The PDK used here is ASAP7 with modified .lib files: the timing, capacitance and power values were changed, while the .lef, .gds and wire RC files are unchanged. All results below are for the modified .lib, and differ from what the original PDK gives.

### config.mk
export PLATFORM = asap7
export DESIGN_NAME = fifo_uart_tx
export DESIGN_NICKNAME = d
export VERILOG_FILES = /design/src/rtl/fifo_uart_tx.sv
export SDC_FILE = /design/constraint.sdc
export NUM_CORES = 1
export LEC_CHECK = 0
export BC_NLDM_LIB_FILES = /design/modified/asap7sc7p5t_AO_RVT_FF_nldm_211120.lib /design/modified/asap7sc7p5t_INVBUF_RVT_FF_nldm_220122.lib /design/modified/asap7sc7p5t_OA_RVT_FF_nldm_211120.lib /design/modified/asap7sc7p5t_SIMPLE_RVT_FF_nldm_211120.lib /design/modified/asap7sc7p5t_SEQ_RVT_FF_nldm_220123.lib
export BUFFER_PORTS_ARGS = -buffer_cell BUFx2_ASAP7_75t_R
export CORE_ASPECT_RATIO = 1.4
export CORE_MARGIN = 1.5
export CORE_UTILIZATION = 58
export CORNER = BC
export CTS_BUF_LIST = BUFx8_ASAP7_75t_R
export DETAILED_ROUTE_END_ITERATION = 10
export PLACE_DENSITY = 0.83
export SYNTH_ARGS = -nofsm -noshare
export SYNTH_HDL_FRONTEND = slang
export SYNTH_SLANG_ARGS = --single-unit
export TNS_END_PERCENT = 30
### constraint.sdc
# times in ps, capacitances in fF
create_clock -name clk -period 345 [get_ports clk]
set_clock_uncertainty 10 [all_clocks]
set_input_delay 51.75 -clock clk [delete_from_list [all_inputs] [get_ports clk]]
set_output_delay 51.75 -clock clk [all_outputs]
set_load 0.5 [all_outputs]
### src/rtl/fifo_uart_tx.sv
// 8N1 UART transmitter that pops bytes from a FIFO read port with a one-cycle strobe
// and sends them back to back while data is available and enable is high.
module fifo_uart_tx #(
    parameter int unsigned CLKS_PER_BIT = 5208,
    parameter int unsigned COUNT_W      = 16
) (
    input  logic               clk,
    input  logic               reset,
    input  logic [7:0]         fifoData,
    input  logic               fifoEmpty,
    output logic               fifoRe,
    input  logic               enable,
    output logic               tx,
    output logic               busy,
    output logic               frameDone,
    output logic [COUNT_W-1:0] sentCount
);

    localparam int unsigned BaudW = (CLKS_PER_BIT > 1) ? $clog2(CLKS_PER_BIT) : 1;
    localparam logic [BaudW-1:0] BaudLast = BaudW'(CLKS_PER_BIT - 1);

    typedef enum logic [1:0] {StIdle, StStart, StData, StStop} state_e;

    state_e             state_q, state_d;
    logic [BaudW-1:0]   baud_q, baud_d;
    logic [2:0]         bit_q, bit_d;
    logic [7:0]         shift_q, shift_d;
    logic               fifo_re_q, fifo_re_d;
    logic [COUNT_W-1:0] sent_q, sent_d;

    logic baud_last;
    logic stop_last;
    logic launch;

    assign baud_last = (baud_q == BaudLast);
    assign stop_last = (state_q == StStop) && baud_last;
    // Launch is only sampled in IDLE or the last stop cycle, so the FIFO pop cycle is never seen.
    assign launch    = enable && !fifoEmpty && ((state_q == StIdle) || stop_last);

    always_ff @(posedge clk or posedge reset) begin
        if (reset) begin
            state_q <= StIdle;
        end else begin
            state_q <= state_d;
        end
    end

    always_comb begin
        state_d = state_q;
        unique case (state_q)
            StIdle:  if (launch) state_d = StStart;
            StStart: if (baud_last) state_d = StData;
            StData:  if (baud_last && (bit_q == 3'd7)) state_d = StStop;
            StStop:  if (stop_last) state_d = launch ? StStart : StIdle;
            default: state_d = StIdle;
        endcase
    end

    always_comb begin
        baud_d    = baud_q;
        bit_d     = bit_q;
        shift_d   = shift_q;
        sent_d    = sent_q;
        fifo_re_d = launch;

        if ((state_q == StIdle) || baud_last) begin
            baud_d = '0;
        end else begin
            baud_d = baud_q + BaudW'(1);
        end

        if (launch) begin
            shift_d = fifoData;
            bit_d   = '0;
        end else if ((state_q == StData) && baud_last) begin
            bit_d = bit_q + 3'd1;
        end

        if (stop_last) begin
            sent_d = sent_q + COUNT_W'(1);
        end
    end

    always_ff @(posedge clk or posedge reset) begin
        if (reset) begin
            baud_q    <= '0;
            bit_q     <= '0;
            shift_q   <= '0;
            fifo_re_q <= 1'b0;
            sent_q    <= '0;
        end else begin
            baud_q    <= baud_d;
            bit_q     <= bit_d;
            shift_q   <= shift_d;
            fifo_re_q <= fifo_re_d;
            sent_q    <= sent_d;
        end
    end

    // Line outputs decode the state register so reset drives them without a clock edge.
    always_comb begin
        tx        = 1'b1;
        busy      = 1'b1;
        frameDone = 1'b0;
        unique case (state_q)
            StIdle:  busy = 1'b0;
            StStart: tx = 1'b0;
            StData:  tx = shift_q[bit_q];
            StStop:  frameDone = baud_last;
            default: busy = 1'b0;
        endcase
    end

    assign fifoRe    = fifo_re_q;
    assign sentCount = sent_q;

endmodule

### asap7_excerpts/config.mk
# From asap7/config.mk (excerpt)
# A value set with ?= is a default, which the design's own settings replace.
export DONT_USE_CELLS          = *x1p*_ASAP7* *xp*_ASAP7*
export DONT_USE_CELLS          += SDF* ICG*
export IO_PLACER_H             ?= M4
export IO_PLACER_V             ?= M5
export PLACE_DENSITY ?= 0.60
export MIN_ROUTING_LAYER       ?= M2
export MIN_CLK_ROUTING_LAYER   ?= M4
export MAX_ROUTING_LAYER       ?= M7
### asap7_excerpts/tech.lef
# From asap7/lef/asap7_tech_1x_201209.lef (excerpt)
LAYER M1
  TYPE ROUTING ;
  DIRECTION VERTICAL ;
  PITCH 0.036 ;
  WIDTH 0.018 ;
END M1
LAYER M2
  TYPE ROUTING ;
  DIRECTION HORIZONTAL ;
  WIDTH 0.018 ;
  PITCH 0.045 0.036 ;
END M2
LAYER M3
  TYPE ROUTING ;
  DIRECTION VERTICAL ;
  PITCH 0.036 ;
  WIDTH 0.018 ;
END M3
LAYER M4
  TYPE ROUTING ;
  DIRECTION HORIZONTAL ;
  PITCH 0.048 ;
  WIDTH 0.024 ;
END M4
LAYER M5
  TYPE ROUTING ;
  DIRECTION VERTICAL ;
  PITCH 0.048 ;
  WIDTH 0.024 ;
END M5
LAYER M6
  TYPE ROUTING ;
  DIRECTION HORIZONTAL ;
  PITCH 0.064 ;
  WIDTH 0.032 ;
END M6
LAYER M7
  TYPE ROUTING ;
  DIRECTION VERTICAL ;
  PITCH 0.064 ;
  WIDTH 0.032 ;
  TYPE ROUTING ;
  DIRECTION VERTICAL ;
END M7
# From asap7/lef/asap7sc7p5t_28_R_1x_220121a.lef (excerpt)
SITE asap7sc7p5t
  CLASS CORE ;
  SIZE 0.054 BY 0.270 ;
END asap7sc7p5t
### asap7_excerpts/setRC.tcl
# From asap7/setRC.tcl (excerpt)
# Resistance in kohm and capacitance in fF, per um of wire. Final timing uses extracted values instead.
set_layer_rc -layer M2 -resistance 4.62311E-02 -capacitance 1.84542E-01
set_layer_rc -layer M3 -resistance 3.63251E-02 -capacitance 1.53955E-01
set_layer_rc -layer M4 -resistance 2.03083E-02 -capacitance 1.89434E-01
set_layer_rc -layer M5 -resistance 1.93005E-02 -capacitance 1.71593E-01
set_layer_rc -layer M6 -resistance 1.18619E-02 -capacitance 1.76146E-01
set_layer_rc -layer M7 -resistance 1.25311E-02 -capacitance 1.47030E-01
set_wire_rc -signal -resistance 3.23151E-02 -capacitance 1.73323E-01
set_wire_rc -clock -resistance 5.13971E-02 -capacitance 1.44549E-01
### asap7_excerpts/modified/cells.lib
/* Modified .lib (not the original ASAP7 values) */
/* Excerpt of the modified library that the flow read. It holds, for a selection of cell families,
   the type with the most instances after synthesis (run 1). Some cells of the worst setup path
   after synthesis (run 1) are included. Delay tables are given for some arcs of that path, cut to
   the rows and columns near its slews and loads. The other tables are samples, cut to their first
   index points. All files have the units and conditions of the first. Everything else is left out.
   */
/* /design/modified/asap7sc7p5t_AO_RVT_FF_nldm_211120.lib (modified) */
library (asap7sc7p5t_AO_RVT_FF_nldm_211120) {
  delay_model : table_lookup;
  capacitive_load_unit (1,ff);
  leakage_power_unit : "1pW";
  time_unit : "1ps";
  voltage_unit : "1V";
  nom_voltage : 0.77;
  lu_table_template (delay_template_7x7_x1) {
    variable_1 : input_net_transition;
    variable_2 : total_output_net_capacitance;
  }
  cell (AO21x1_ASAP7_75t_R) {
    area : 0.08748;
    leakage_power () {
      value : 50.8494;
    }
    pin (Y) {
      direction : output;
      function : "(A1 * A2) + (B)";
      timing () {
        related_pin : "A1";
        timing_sense : positive_unate;
        timing_type : combinational;
        cell_rise (delay_template_7x7_x1) {
          index_1 ("5, 10");
          index_2 ("0.72, 1.44, 2.88");
          values ( \
            "12.3055, 14.5756, 18.6417", \
            "13.1817, 15.4555, 19.5162" \
          );
        }
      }
    }
    pin (A1) {
      direction : input;
      capacitance : 0.415405;
    }
    pin (A2) {
      direction : input;
      capacitance : 0.424896;
    }
    pin (B) {
      direction : input;
      capacitance : 0.42509;
    }
  }
}
/* /design/modified/asap7sc7p5t_INVBUF_RVT_FF_nldm_220122.lib (modified) */
library (asap7sc7p5t_INVBUF_RVT_FF_nldm_211120) {
  lu_table_template (delay_template_7x7_x1) {
    variable_1 : input_net_transition;
    variable_2 : total_output_net_capacitance;
  }
  cell (BUFx2_ASAP7_75t_R) {
    area : 0.0729;
    leakage_power () {
      value : 36.531;
    }
    pin (Y) {
      direction : output;
      function : "A";
      timing () {
        related_pin : "A";
        timing_sense : positive_unate;
        timing_type : combinational;
        cell_rise (delay_template_7x7_x1) {
          index_1 ("5, 10, 20, 40");
          index_2 ("2.88, 5.76, 11.52");
          values ( \
            "12.7225, 16.1674, 22.6858", \
            "14.0128, 17.4598, 23.977", \
            "16.2962, 19.7345, 26.2508", \
            "19.4746, 22.9242, 29.5026" \
          );
        }
      }
    }
    pin (A) {
      direction : input;
      capacitance : 0.536649;
    }
  }
  cell (INVx1_ASAP7_75t_R) {
    area : 0.04374;
    leakage_power () {
      value : 27.7238;
    }
    pin (Y) {
      direction : output;
      function : "!A";
      timing () {
        related_pin : "A";
        timing_sense : negative_unate;
        timing_type : combinational;
        cell_rise (delay_template_7x7_x1) {
          index_1 ("5, 10, 20");
          index_2 ("0.72, 1.44, 2.88");
          values ( \
            "4.89066, 6.75026, 10.3917", \
            "6.28242, 8.33379, 11.9588", \
            "8.25202, 10.9769, 15.2706" \
          );
        }
      }
    }
    pin (A) {
      direction : input;
      capacitance : 0.45809;
    }
  }
}
/* /design/modified/asap7sc7p5t_OA_RVT_FF_nldm_211120.lib (modified) */
library (asap7sc7p5t_OA_RVT_FF_nldm_211120) {
  lu_table_template (delay_template_7x7_x1) {
    variable_1 : input_net_transition;
    variable_2 : total_output_net_capacitance;
  }
  cell (OA21x2_ASAP7_75t_R) {
    area : 0.10206;
    leakage_power () {
      value : 107.738;
    }
    pin (Y) {
      direction : output;
      function : "(A1 * B) + (A2 * B)";
      timing () {
        related_pin : "A1";
        timing_sense : positive_unate;
        timing_type : combinational;
        cell_rise (delay_template_7x7_x1) {
          index_1 ("5, 10, 20");
          index_2 ("1.44, 2.88, 5.76");
          values ( \
            "18.3049, 21.2666, 26.3398", \
            "20.0153, 22.9777, 28.0469", \
            "23.2947, 26.2266, 31.2854" \
          );
        }
      }
    }
    pin (A1) {
      direction : input;
      capacitance : 0.414299;
    }
    pin (A2) {
      direction : input;
      capacitance : 0.434488;
    }
    pin (B) {
      direction : input;
      capacitance : 0.426335;
    }
  }
}
/* /design/modified/asap7sc7p5t_SIMPLE_RVT_FF_nldm_211120.lib (modified) */
library (asap7sc7p5t_SIMPLE_RVT_FF_nldm_250407) {
  lu_table_template (delay_template_7x7) {
    variable_1 : input_net_transition;
    variable_2 : total_output_net_capacitance;
  }
  power_lut_template (power_template_7x7) {
    variable_1 : input_transition_time;
    variable_2 : total_output_net_capacitance;
  }
  cell (AND2x2_ASAP7_75t_R) {
    area : 0.08748;
    cell_leakage_power : 69.456;
    leakage_power () {
      value : 69.456;
    }
    pin (Y) {
      direction : output;
      function : "(A * B)";
      timing () {
        related_pin : "B";
        timing_sense : positive_unate;
        timing_type : combinational;
        cell_rise (delay_template_7x7) {
          index_1 ("5, 10, 20");
          index_2 ("1.44, 2.88, 5.76");
          values ( \
            "11.2055, 13.1393, 16.4642", \
            "12.3257, 14.2511, 17.5863", \
            "14.379, 16.3034, 19.6544" \
          );
        }
      }
    }
    pin (A) {
      direction : input;
      capacitance : 0.559872;
    }
    pin (B) {
      direction : input;
      capacitance : 0.571241;
    }
  }
  cell (AND3x1_ASAP7_75t_R) {
    area : 0.08748;
    pin (Y) {
      direction : output;
      function : "(A * B * C)";
      timing () {
        related_pin : "B";
        timing_sense : positive_unate;
        timing_type : combinational;
        cell_rise (delay_template_7x7) {
          index_1 ("10, 20");
          index_2 ("0.72, 1.44");
          values ( \
            "13.6433, 15.643", \
            "15.0761, 17.0868" \
          );
        }
      }
    }
    pin (A) {
      direction : input;
      capacitance : 0.646789;
    }
    pin (B) {
      direction : input;
      capacitance : 0.606323;
    }
    pin (C) {
      direction : input;
      capacitance : 0.638963;
    }
  }
  cell (AND5x1_ASAP7_75t_R) {
    area : 0.11664;
    pin (Y) {
      direction : output;
      function : "(A * B * C * D * E)";
      timing () {
        related_pin : "E";
        timing_sense : positive_unate;
        timing_type : combinational;
        cell_rise (delay_template_7x7) {
          index_1 ("5, 10");
          index_2 ("5.76, 11.52");
          values ( \
            "33.3085, 45.5616", \
            "33.8008, 46.0528" \
          );
        }
      }
    }
    pin (A) {
      direction : input;
      capacitance : 0.560123;
    }
    pin (B) {
      direction : input;
      capacitance : 0.515829;
    }
    pin (C) {
      direction : input;
      capacitance : 0.51443;
    }
    pin (D) {
      direction : input;
      capacitance : 0.514111;
    }
    pin (E) {
      direction : input;
      capacitance : 0.554801;
    }
  }
  cell (NAND2x1_ASAP7_75t_R) {
    area : 0.08748;
    cell_leakage_power : 51.8462;
    leakage_power () {
      value : 51.8462;
    }
    pin (Y) {
      direction : output;
      function : "(!A) + (!B)";
      timing () {
        related_pin : "A";
        timing_sense : negative_unate;
        timing_type : combinational;
        cell_rise (delay_template_7x7) {
          index_1 ("5, 10, 20");
          index_2 ("0.72, 1.44");
          values ( \
            "5.11826, 6.43975", \
            "6.20003, 7.52941", \
            "8.11424, 9.69599" \
          );
        }
      }
    }
    pin (A) {
      direction : input;
      capacitance : 0.873974;
    }
    pin (B) {
      direction : input;
      capacitance : 0.875246;
    }
  }
  cell (NOR2x1_ASAP7_75t_R) {
    area : 0.08748;
    cell_leakage_power : 36.2396;
    leakage_power () {
      value : 36.2396;
    }
    pin (Y) {
      direction : output;
      function : "(!A * !B)";
      timing () {
        related_pin : "A";
        timing_sense : negative_unate;
        timing_type : combinational;
        cell_rise (delay_template_7x7) {
          index_1 ("5, 10, 20");
          index_2 ("0.72, 1.44");
          values ( \
            "6.6585, 8.51233", \
            "7.85451, 9.76751", \
            "9.39535, 11.6762" \
          );
        }
      }
    }
    pin (A) {
      direction : input;
      capacitance : 0.81708;
    }
    pin (B) {
      direction : input;
      capacitance : 0.828143;
    }
  }
  cell (OR3x1_ASAP7_75t_R) {
    area : 0.08748;
    cell_leakage_power : 31.3069;
    leakage_power () {
      value : 31.3069;
    }
    pin (Y) {
      direction : output;
      function : "(A) + (B) + (C)";
      timing () {
        related_pin : "A";
        timing_sense : positive_unate;
        timing_type : combinational;
        cell_rise (delay_template_7x7) {
          index_1 ("5, 10, 20");
          index_2 ("0.72, 1.44");
          values ( \
            "8.78727, 10.6182", \
            "10.0251, 11.8584", \
            "11.716, 13.5756" \
          );
        }
      }
      internal_power () {
        related_pin : "C";
        rise_power (power_template_7x7) {
          index_1 ("5, 10, 20");
          index_2 ("0.72, 1.44");
          values ( \
            "0.255323, 0.263678", \
            "0.248967, 0.255611", \
            "0.243004, 0.248946" \
          );
        }
      }
    }
    pin (A) {
      direction : input;
      capacitance : 0.575252;
    }
    pin (B) {
      direction : input;
      capacitance : 0.539605;
    }
    pin (C) {
      direction : input;
      capacitance : 0.568716;
    }
  }
  cell (TIEHIx1_ASAP7_75t_R) {
    area : 0.04374;
    cell_leakage_power : 0.527556;
    leakage_power () {
      value : 0.527556;
    }
    pin (H) {
      direction : output;
      function : "1";
    }
  }
  cell (XNOR2x2_ASAP7_75t_R) {
    area : 0.16038;
    cell_leakage_power : 140.472;
    leakage_power () {
      value : 140.472;
    }
    pin (Y) {
      direction : output;
      function : "(A * B) + (!A * !B)";
      timing () {
        related_pin : "A";
        timing_sense : non_unate;
        timing_type : combinational;
        cell_rise (delay_template_7x7) {
          index_1 ("5, 10");
          index_2 ("1.44, 2.88");
          values ( \
            "15.5515, 17.252", \
            "16.418, 18.1226" \
          );
        }
      }
      internal_power () {
        related_pin : "B";
        rise_power (power_template_7x7) {
          index_1 ("5, 10");
          index_2 ("1.44, 2.88");
          values ( \
            "1.15313, 1.17133", \
            "1.14212, 1.15923" \
          );
        }
      }
    }
    pin (A) {
      direction : input;
      capacitance : 0.703456;
    }
    pin (B) {
      direction : input;
      capacitance : 0.659321;
    }
  }
}
/* /design/modified/asap7sc7p5t_SEQ_RVT_FF_nldm_220123.lib (modified) */
library (asap7sc7p5t_SEQ_RVT_FF_nldm_220123) {
  lu_table_template (delay_template_7x7) {
    variable_1 : input_net_transition;
    variable_2 : total_output_net_capacitance;
  }
  power_lut_template (passive_power_template_7x1) {
    variable_1 : input_transition_time;
  }
  cell (DFFASRHQNx1_ASAP7_75t_R) {
    area : 0.37908;
    leakage_power () {
      value : 78.1751;
    }
    pin (QN) {
      direction : output;
      function : "IQN";
      timing () {
        related_pin : "CLK";
        timing_sense : non_unate;
        timing_type : rising_edge;
        cell_rise (delay_template_7x7) {
          index_1 ("5, 10");
          index_2 ("0.72, 1.44");
          values ( \
            "26.969, 29.5473", \
            "28.0751, 30.6607" \
          );
        }
      }
    }
    pin (CLK) {
      direction : input;
      capacitance : 0.377364;
      internal_power () {
        when : "(!D * !RESETN * !SETN * !QN)";
        rise_power (passive_power_template_7x1) {
          index_1 ("5, 10");
          values ( \
            "0.210735, 0.207686" \
          );
        }
      }
    }
    pin (D) {
      direction : input;
      capacitance : 0.467572;
    }
    pin (RESETN) {
      direction : input;
      capacitance : 0.602182;
    }
    pin (SETN) {
      direction : input;
      capacitance : 0.873345;
    }
    ff (IQN,IQNN) {
      clear : "!SETN";
      clocked_on : "CLK";
      next_state : "!D";
      preset : "!RESETN";
    }
  }
}
(results with the modified .lib)
# == Word-level counts from Yosys, hierarchy flattened ==
# Index checks and enable logic that the tools add are counted.
# W data, S select, Z words.
# op_classes
n_addsub,3
n_eq_ne,9
reduce_logical,11
mux,14
order_cmp,1
# ops
operator,n
$add A16 B1 Y16 const B,1
$add A13 B1 Y13 const B,1
$eq A13 B13 Y1 const B,1
$mux W13,1
$mux W2,4
$ne A2 B2 Y1 const B,4
$pmux W2 S4,1
$mux W3,2
$logic_and A1 B1 Y1,5
$eq A2 B2 Y1 const B,2
$lt A3 B4 Y1 const B,1
$mux W1,4
$reduce_and A4 Y1,1
$add A3 B1 Y3 const B,1
$bmux W1 S3,1
$eq A3 B3 Y1 const B,1
$eq A2 B1 Y1 const B,1
$logic_not A2 Y1,1
$logic_or A1 B1 Y1,2
$pmux W1 S2,1
$reduce_bool A2 Y1,1
$logic_not A1 Y1,1
# totals
output_inout_bits,20
register_bits,43
in_bits,12

# == Logic depth before layout (Yosys ltp) ==
# Gate-level depths: netlist (run 1).
# logic_depth
word_depth,7
ltp_mapped,7

# == Worst setup path after synthesis (run 1) ==
# No wires, ideal clock.
# synth_path
kind,register to output
from,reg baud_q[5]
to,out frameDone
stages_incl_launch_ff,7
setup_slack_ps,159.4
arrival_ps,123.9
path_cell_list,DFFASRHQNx1 BUFx3 AND2x2 AND5x1 BUFx2 AND3x1 AND2x2
# synth_via
elab_chain_cells,2
# synth_lines
element,line,rtl
start: declaration,25,"logic [BaudW-1:0] baud_q, baud_d;"
start signal: assignment,92,baud_q <= baud_d;
$eq A13 B13 Y1,35,assign baud_last = (baud_q == BaudLast);
$mux W1,105,unique case (state_q)
end: declaration,15,"output logic frameDone,"
# Every way passes these cells.

# == Worst setup path after layout (run 1) ==
# layout_path
from,reg state_q[0]
to,out tx
# layout_via
elab_chain_cells,2
# layout_lines
element,line,rtl
start: declaration,24,"state_e state_q, state_d;"
start signal: assignment,42,state_q <= StIdle;
start signal: assignment,44,state_q <= state_d;
$eq A2 B2 Y1 or $eq A2 B1 Y1 (tied branches),105,
$pmux W1 S2 (*),105,
end: declaration,13,"output logic tx,"
# Mark *: on every way between the ends. The rest lies on a longest branch, timed or not.

# == Use of the excerpt's cells after synthesis (run 1) ==
# synth_cells_by_type
lib_cell,n,total_area_um2
DFFASRHQNx1,43,16.300
INVx1,35,1.531
OR3x1,26,2.274
NAND2x1,23,2.012
AO21x1,20,1.750
XNOR2x2,15,2.406
BUFx2,15,1.094
AND2x2,12,1.050
AND3x1,12,1.050
AND5x1,11,1.283
NOR2x1,9,0.787
OA21x2,6,0.612
TIEHIx1,1,0.044
types not in the excerpt (20),66,7.727
all cells,294,39.920

# == Slew, load and delay along the worst setup path after synthesis (run 1) ==
# No wires, ideal clock.
# synth_path_start
kind,register to output
launch_clock_arrival_ps,0.0
# synth_arcs
lib_cell,arc,edges,input_slew_ps,fanout,load_cap_fF,cell_delay_ps,out_arrival_ps
DFFASRHQNx1,CLK->QN,rise->rise,0.0,1,0.64,25.6,25.6
BUFx3,A->Y,rise->rise,9.4,8,5.10,14.1,39.7
AND2x2,B->Y,rise->rise,11.3,1,0.55,11.4,51.1
AND5x1,E->Y,rise->rise,4.7,6,3.09,27.6,78.7
BUFx2,A->Y,rise->rise,19.9,10,4.72,18.5,97.2
AND3x1,B->Y,rise->rise,14.4,2,1.23,15.7,112.9
AND2x2,B->Y,rise->rise,9.5,1,0.50,11.0,123.9
# synth_capture
arrival_ps,123.9
t_required_ps,283.2
setup_slack_ps,159.4

(results with the modified .lib)
==> reports/qor.yml, run 1 <==
clock_network:
  cts_made_buffers: 5
  cts_sinks: 43
  cts.clk_slew.worst_paths_ps: 10
  cts_tree: "built"
  h-tree-depth: 2
  holdBufCountCts: 0
  root_buffer: "BUFx8"
  insertion_delay_ps: 30
  cts_buffer_depth: 2
  cts_resized: 0
  postCtsSetupBuffers: 0
synthesis:
  synth_ff_type: "DFFASRHQNx1"
  synth.largest_area_cell: "DFFASRHQNx1"
  syn_area_um2: 39.9
  synth_top_cell_area_share_pct: 40.8
  synth_common_cells: "43 x DFFASRHQNx1, 35 x INVx1, 26 x OR3x1, 23 x NAND2x1, 21 x OR4x1"
  syn_area_per_cell_um2: 0.136
  yosysSeqAreaShare_pct: 40.8
  ys_types: 33
  synth_warnings: 1
  synth.most_common_cell: "DFFASRHQNx1"
  netlist_top_cells_area: "DFFASRHQNx1 41%, XNOR2x2 6.0%, OR3x1 5.7%, OR4x1 5.4%, NAND2x1 5.0%"
  synthCells: 294
  synth-seq-cells: 43
  async_reset_ff_share_pct: 100
worst_setup_path:
  path_max_fanout: 22
  cp.buffers_inverters: 2
  crit_path_end: "tx"
  crit-reg2reg-launch: "baud_q[6]$_DFF_PP0_"
  cp_slowest_cell: "INVx1"
  crit_cells: 4
  crit_path_max_incr_delay_ps: 48
  cp-end-kind: "output pin"
  startpoint_type: "flop"
  arrival_ps: 191
  critPathLaunch: "state_q[0]$_DFFE_PP0P_"
  cp.required_ps: 283
  rr_endpoint: "baud_q[11]$_DFF_PP0_"
  reg2reg_slack_ps: 114
  path_class: "flop to output pin"
  path_cells: "INVx1 -> NAND2x1 -> OA31x2 -> BUFx2"
  cp_top_family: "buffers and inverters"
  reg2regPathDepth: 4
global_routing:
  grt_usage_pct: 7.19
  overflow: 0
  grt_pass1_vias: 2696
  grt_max_degree: 44
  grt_pass1_wl_um: 1220
floorplan:
  row_count: 35
  die_x_um: 10.0
  io-pin-count: 32
  start_util_pct: 60.6
  core_area_um2: 65.8
  die_y_um: 12.8
  die_area_um2: 128
power:
  power.density_nw_per_um2: 7350
  power_mw: 0.334
  vdd_ir_drop_max_mv: 2.20
  leakage_nw: 13.4
sta:
  finalSetupViolCount: 0
  worstMarginPinSlew_ps: 201
  max_freq_mhz: 3960
  rsz0062_at_grt: "no"
  fin_crit_ps: 253
  finalHoldViolations: 0
  max_slew_margin_pct: 37.1
  layout_worst_path_cycle_share_pct: 73.3
  setup_tns_ps: 0
  holdWs_ps: 20.2
  finalMaxSlewViolations: 0
final_layout:
  drive_gt1_share_pct: 25.6
  fillers: 383
  antenna_cells: 0
  final_nets: 367
  syn_to_final_growth_pct: 14.0
route:
  viasPerCell: 6.72
  dr_total_vias: 2857
  final_antenna_net_count: 0
  drtIter0Drc: 59
  first_pass_iters: 4
  drt_wl_total_um: 751
  wire_per_inst_um: 1.77
  drc: 0
worst_hold_path:
  hp-class: "flop to flop"
  min_delay_path_depth: 1
  hp-start: "sentCount[13]$_DFFE_PP0P_"
placement:
  hpwlAfterDp_um: 531
  place.gp.congestion: 0.543
  numPortBuffers: 31
outcome:
  status: "complete, no violations"
flow_run:
  drv_cap: 0
## flip-flops by register name, indices dropped and copies added (netlist names)
name / count
sentCount: 16
baud_q: 13
shift_q: 8
bit_q: 3
state_q: 2
fifoRe: 1
## power breakdown
group | switching, mW | leakage [nW] | internal [mW] | total, mW
Combinational | 0.0682 | 11.3 | 0.0584 | 0.127
Clock | 0.0506 | 0.375 | 0.0457 | 0.0963
Sequential | 0.0243 | 1.79 | 0.0869 | 0.111
## layout make-up
| cell class | count | area, um^2 | area share (%) |
|---|---|---|---|
| clock buffer | 5 | 0.875 | 1.92 |
| clock inverter | 2 | 0.117 | 0.256 |
| inverter | 35 | 1.53 | 3.37 |
| multi-input combinational | 196 | 20.5 | 45.0 |
| sequential | 43 | 16.3 | 35.8 |
| tap | 70 | 2.04 | 4.49 |
| tie | 43 | 1.88 | 4.13 |
| timing repair buffer | 31 | 2.26 | 4.97 |
## worst min-delay path by stage
stage                                 to  slack (ps)
3_3_place_gp   sentCount[13]$_DFFE_PP0P_          20
2_1_floorplan  sentCount[13]$_DFFE_PP0P_          19
4_1_cts        sentCount[10]$_DFFE_PP0P_          20
5_1_grt        sentCount[10]$_DFFE_PP0P_          21
6_report       sentCount[13]$_DFFE_PP0P_          20
3_5_place_dp   sentCount[10]$_DFFE_PP0P_          20
## cells in the final DEF, fill, tap and decap left out, types with 2 or more instances in the layout
cell         count
AND2x2          12
AND3x1          12
AND5x1          11
AO21x1          20
AOI21x1          2
BUFx2           31
BUFx8            5
DFFASRHQNx1     43
INVx1           36
NAND2x1         23
NOR2x1           9
OA211x2          3
OA21x2           6
OA31x2           2
OAI21x1          5
OR2x2            7
OR3x1           26
OR4x1           21
OR4x2            2
OR5x1            9
TIEHIx1         43
XNOR2x2         15
XOR2x2           2
## per-stage QoR
step | area [um^2] | util, % | worst slack, ps | instances
floorplan | 41.8 | - | 159 | 336
finish | 45.5 | 69.1 | 92.2 | 425
detailed placement | 44.5 | 67.6 | 117 | 418
CTS | 45.5 | 69.1 | 94.4 | 425
global placement | 44.5 | 67.6 | 118 | 418
global route | 45.5 | 69.1 | 85.0 | 425
## cells by family (layout without fill, tap and decap cells)
kind of cell / after synthesis / after routing / share of synthesized area, %
and+or+nand+nor: 136 / 136 / 32.6
other: 1 / 43 / 0.110
xor gates and xnor gates: 17 / 17 / 6.83
DFF: 43 / 43 / 40.8
buffers and inverters: 54 / 73 / 7.74
AOI/OAI and AO/OA: 43 / 43 / 11.9
## layer usage
metal	vias to the layer above	track usage (%)	part of all wire (%)	wire, um
M7	-	0	0	0
M6	0	0	0	0
M5	0	1.80	2.7	20
M4	28	1.43	8.0	60
M3	165	16.8	56	419
M2	1555	14.4	33	250
M1	1109	-	-	-
## worst register-to-register path, stage by stage, from the launching register on
cell         delay [ps]
DFFASRHQNx1          40
OR2x2                18
OR5x1                69
OA21x2               48
OA211x2              42
(Power assumes the default switching activity.)
==> run 2: changes to the inputs <==
clock period = 240 ps   (was 345 ps; I/O delays follow)
(results with the modified .lib)
==> reports/qor.yml, run 2 (synthesized netlist as in run 1, its figures left out) <==
floorplan:
  start_util_pct: 60.6
  io-pin-count: 32
  row_count: 35
  die_x_um: 10.0
  die_area_um2: 128
  die_y_um: 12.8
  core_area_um2: 65.8
worst_setup_path:
  crit_path_max_incr_delay_ps: 41
  cp.required_ps: 194
  cp.buffers_inverters: 1
  path_cells: "OR4x1 -> NOR2x1 -> AND3x1 -> AND2x2 -> BUFx2"
  crit_cells: 5
  cp_top_family: "simple AND/OR/NAND/NOR gates"
  startpoint_type: "flop"
  cp-end-kind: "output pin"
  path_max_fanout: 11
  reg2regPathDepth: 4
  cp_slowest_cell: "DFFASRHQNx1"
  arrival_ps: 168
  path_class: "flop to output pin"
route:
  drt_wl_total_um: 782
  viasPerCell: 7.06
  drtIter0Drc: 34
  wl_m4_um: 63
  drc: 0
  final_antenna_net_count: 0
  wl_m2_um: 259
  dr_total_vias: 3044
  dr_wl_m3_um: 439
  wire_per_inst_um: 1.81
  first_pass_iters: 3
clock_network:
  cts_buffer_depth: 2
  cts_sinks: 43
  cts.clk_slew.worst_paths_ps: 10
  root_buffer: "BUFx8"
  postCtsSetupBuffers: 0
  cts_made_buffers: 5
  holdBufCountCts: 0
  insertion_delay_ps: 30
  cts_tree: "built"
  cts_resized: 0
  h-tree-depth: 2
global_routing:
  grt_pass1_wl_um: 1260
  grt_max_degree: 25
  overflow: 0
  grt_usage_pct: 7.35
  grt_pass1_vias: 2780
final_layout:
  largest_reg_flops: 16
  antenna_cells: 0
  finalNonFillerCells: 431
  final_nets: 372
  drive_gt1_share_pct: 27.1
  final_cell_mix: "43 x DFFASRHQNx1, 43 x TIEHIx1, 35 x INVx1, 31 x BUFx2, 26 x OR3x1"
  syn_to_final_growth_pct: 15.8
  fillers: 372
  stdcell_area_um2: 46.2
sta:
  fin_crit_ps: 214
  layout_worst_path_cycle_share_pct: 89.0
  setup_tns_ps: 0
  worstMarginPinSlew_ps: 90.8
  max_slew_margin_pct: 71.6
  max_freq_mhz: 4680
  finalSetupViolCount: 0
  rsz0062_at_grt: "no"
  finalMaxSlewViolations: 0
  finalHoldViolations: 0
power:
  leakage_nw: 13.9
  vdd_ir_drop_max_mv: 4.29
  power_mw: 0.509
  power.density_nw_per_um2: 11000
worst_hold_path:
  hp-class: "input pin to asynchronous set/reset pin"
flow_run:
  drv_cap: 0
placement:
  numPortBuffers: 31
  place.gp.congestion: 0.550
  hpwlAfterDp_um: 568
  place_inst: 423
  placed_area_um2: 45.0
outcome:
  status: "complete, no violations"
[run 2: changes by cell type in the layout (fill, tap and decap cells not counted), sizes merged]
cell,change
BUF,+6
[run 2: final timing paths]
path                                                 from                        end  slack (ps)
worst min register to register  sentCount[10]$_DFFE_PP0P_  sentCount[10]$_DFFE_PP0P_          21
max in group asynchronous                           reset     shift_q[5]$_DFFE_PP0P_         149
worst min-delay path                                reset  sentCount[15]$_DFFE_PP0P_          19
worst max register to register        baud_q[0]$_DFF_PP0_       baud_q[11]$_DFF_PP0_          46
worst max-delay path                  baud_q[0]$_DFF_PP0_                  frameDone          26
min in group clk                sentCount[10]$_DFFE_PP0P_  sentCount[10]$_DFFE_PP0P_          21
[run 2: worst register-to-register path, stage delays in order, from the launching register on]
cell and delay, ps:
DFFASRHQNx1 41, OR4x1 29, OR2x2 28, OA21x2 40
OA211x2 42
[run 2: routing by layer]
metal  GRT usage [%]  vias to the layer above  part of all wire [%]
M2              14.8                     1695                    33
M4              1.56                       28                   8.1
M6                 0                        0                     0
M3              17.1                      201                    56
M1                 -                     1120                     -
M7                 0                        -                     0
M5              1.73                        0                   2.4
[run 2: report_power, final]
part,internal [mW],switching (mW),leakage [nW]
sequential,0.125,0.0353,1.79
combinational,0.0847,0.103,11.6
clock,0.0805,0.0804,0.508
total,0.290,0.219,13.9
[run 2: final cells by class]
cell class	count	area (um^2)	area share [%]
multi-input combinational	196	20.5	44.3
sequential	43	16.3	35.3
timing repair buffer	36	2.76	5.96
tap	70	2.04	4.42
tie	43	1.88	4.07
inverter	35	1.53	3.31
clock buffer	6	1.05	2.27
clock inverter	2	0.190	0.410
[run 2: through the flow]
stage          setup WS [ps]  util (%)  hold WS, ps
2_1_floorplan           60.4         -         18.7
3_3_place_gp            50.8      68.3         19.8
3_5_place_dp            48.9      68.3         20.5
4_1_cts                 27.3      70.2         20.4
5_1_grt                 21.4      70.2         21.6
6_report                26.4      70.2         18.7
==> run 3: changes to the inputs <==
clock period = 210 ps   (was 240 ps; I/O delays follow)
(results with the modified .lib)
==> reports/qor.yml, run 3 (synthesized netlist as in run 1, its figures left out) <==
floorplan:
  die_area_um2: 128
  core_area_um2: 65.8
  row_count: 35
  start_util_pct: 60.6
  die_y_um: 12.8
  io-pin-count: 32
  die_x_um: 10.0
route:
  wl_m2_um: 245
  wl_m4_um: 78
  drc: 0
  drt_wl_total_um: 764
  viasPerCell: 6.80
  highest_layer: "M5"
  drtIter0Drc: 61
  dr_total_vias: 2957
  first_pass_iters: 4
  wire_per_inst_um: 1.76
  final_antenna_net_count: 0
  dr_wl_m3_um: 412
global_routing:
  grt_usage_pct: 7.38
  overflow: 0
  grt_max_degree: 44
  grt_pass1_wl_um: 1250
  grt_pass1_vias: 2755
clock_network:
  cts_buffer_depth: 2
  root_buffer: "BUFx8"
  cts_made_buffers: 5
  insertion_delay_ps: 30
  cts_sinks: 43
  h-tree-depth: 2
  cts_resized: 0
  cts.clk_slew.worst_paths_ps: 10
  postCtsSetupBuffers: 0
  holdBufCountCts: 0
  cts_tree: "built"
worst_setup_path:
  path_max_fanout: 6
  arrival_ps: 163
  path_class: "flop to output pin"
  cp.required_ps: 169
  cp-end-kind: "output pin"
  startpoint_type: "flop"
power:
  pwr-share-clk_pct: 31.5
  vdd_ir_drop_max_mv: 4.76
  power_mw: 0.585
  leakage_nw: 14.0
  p_int_mw: 0.338
  pwr-share-comb_pct: 37.5
  netSwitchingPower_mw: 0.247
  power.density_nw_per_um2: 12500
  seq_power_share_pct: 31.0
  sw_frac_of_total_pct: 42.3
final_layout:
  seqCellArea_um2: 16.3
  stdcell_area_um2: 46.8
  post-route-util_pct: 71.0
  final_nets: 376
  antenna_cells: 0
  largest_reg_flops: 16
  multi_input_area_um2: 20.5
  final_cell_mix: "43 x DFFASRHQNx1, 43 x TIEHIx1, 35 x INVx1, 31 x BUFx2, 26 x OR3x1"
  syn_to_final_growth_pct: 17.1
  drive_gt1_share_pct: 27.9
  fillers: 340
sta:
  postLayoutSetupSlackWorst_ps: 5.95
  layout_worst_path_cycle_share_pct: 97.2
  rsz0062_at_grt: "no"
  worstMarginPinSlew_ps: 72.8
  max_freq_mhz: 4900
  fin_crit_ps: 204
  finalSetupViolCount: 0
  finalHoldViolations: 0
  finalMaxSlewViolations: 0
  setup_tns_ps: 0
  max_slew_margin_pct: 77.2
placement:
  place.gp.congestion: 0.556
  dp_slack_ps: 25.7
  placed_area_um2: 45.3
  hpwlAfterDp_um: 550
  numPortBuffers: 31
flow_run:
  drv_cap: 0
worst_hold_path:
  hp-class: "input pin to asynchronous set/reset pin"
outcome:
  status: "complete, no violations"
-- run 3: cell types whose count changed in the layout (fill, tap and decap cells not counted) --
| cell | delta |
|---|---|
| BUFx3 | +5 |
| BUFx6f | -1 |
| CKINVDCx6p67 | +1 |
| INVx6 | -1 |
-- run 3: worst paths after layout --
kind | end | cells past startpoint | slack (ps) | start
max in group asynchronous | sentCount[6]$_DFFE_PP0P_ | 3 | 156 | reset
worst max register to register | bit_q[1]$_DFFE_PP0P_ | 4 | 21 | baud_q[0]$_DFF_PP0_
worst max-delay path | tx | 5 | 6 | bit_q[2]$_DFFE_PP0P_
worst min-delay path | sentCount[14]$_DFFE_PP0P_ | 3 | 14 | reset
worst min register to register | sentCount[10]$_DFFE_PP0P_ | 1 | 20 | sentCount[10]$_DFFE_PP0P_
min in group clk | sentCount[10]$_DFFE_PP0P_ | 1 | 20 | sentCount[10]$_DFFE_PP0P_
-- run 3: power groups by stage --
| stage | clock network, mW | logic, mW | registers [mW] |
|---|---|---|---|
| 2_1_floorplan | 0 | 0.186 | 0.178 |
| 3_3_place_gp | 0 | 0.216 | 0.182 |
| 3_5_place_dp | 0 | 0.218 | 0.184 |
| 4_1_cts | 0.187 | 0.219 | 0.181 |
| 5_1_grt | 0.196 | 0.233 | 0.183 |
| 6_report | 0.184 | 0.220 | 0.182 |
-- run 3: final cells by class --
| cell class | instances | area share (%) |
|---|---|---|
| well taps | 70 | 4.37 |
| tie cells | 43 | 4.02 |
| multi-input cells | 196 | 43.8 |
| inverters | 35 | 3.27 |
| flip-flops and latches | 43 | 34.9 |
| repair buffers | 40 | 6.52 |
| clock buffers | 6 | 2.25 |
| clock inverters | 2 | 0.904 |
-- run 3: metal layers --
| layer | vias up | GRT usage [%] |
|---|---|---|
| M7 | - | 0 |
| M6 | 0 | 0 |
| M5 | 0 | 2.28 |
| M4 | 32 | 1.56 |
| M3 | 204 | 16.6 |
| M2 | 1593 | 15.1 |
| M1 | 1128 | - |
-- run 3: stage by stage --
step	instances	hold WS (ps)
final	435	14.1
after global routing	435	17.9
after CTS	435	17.6
after detailed placement	427	20.4
after global placement	427	19.5
after floorplan	336	18.7
-- run 3: worst max-delay path, cell delays in order (launching register included) --
cell         delay (ps)
DFFASRHQNx1          41
AND2x2               16
OA211x2              29
AO21x1               16
OA31x2               19
BUFx2                11
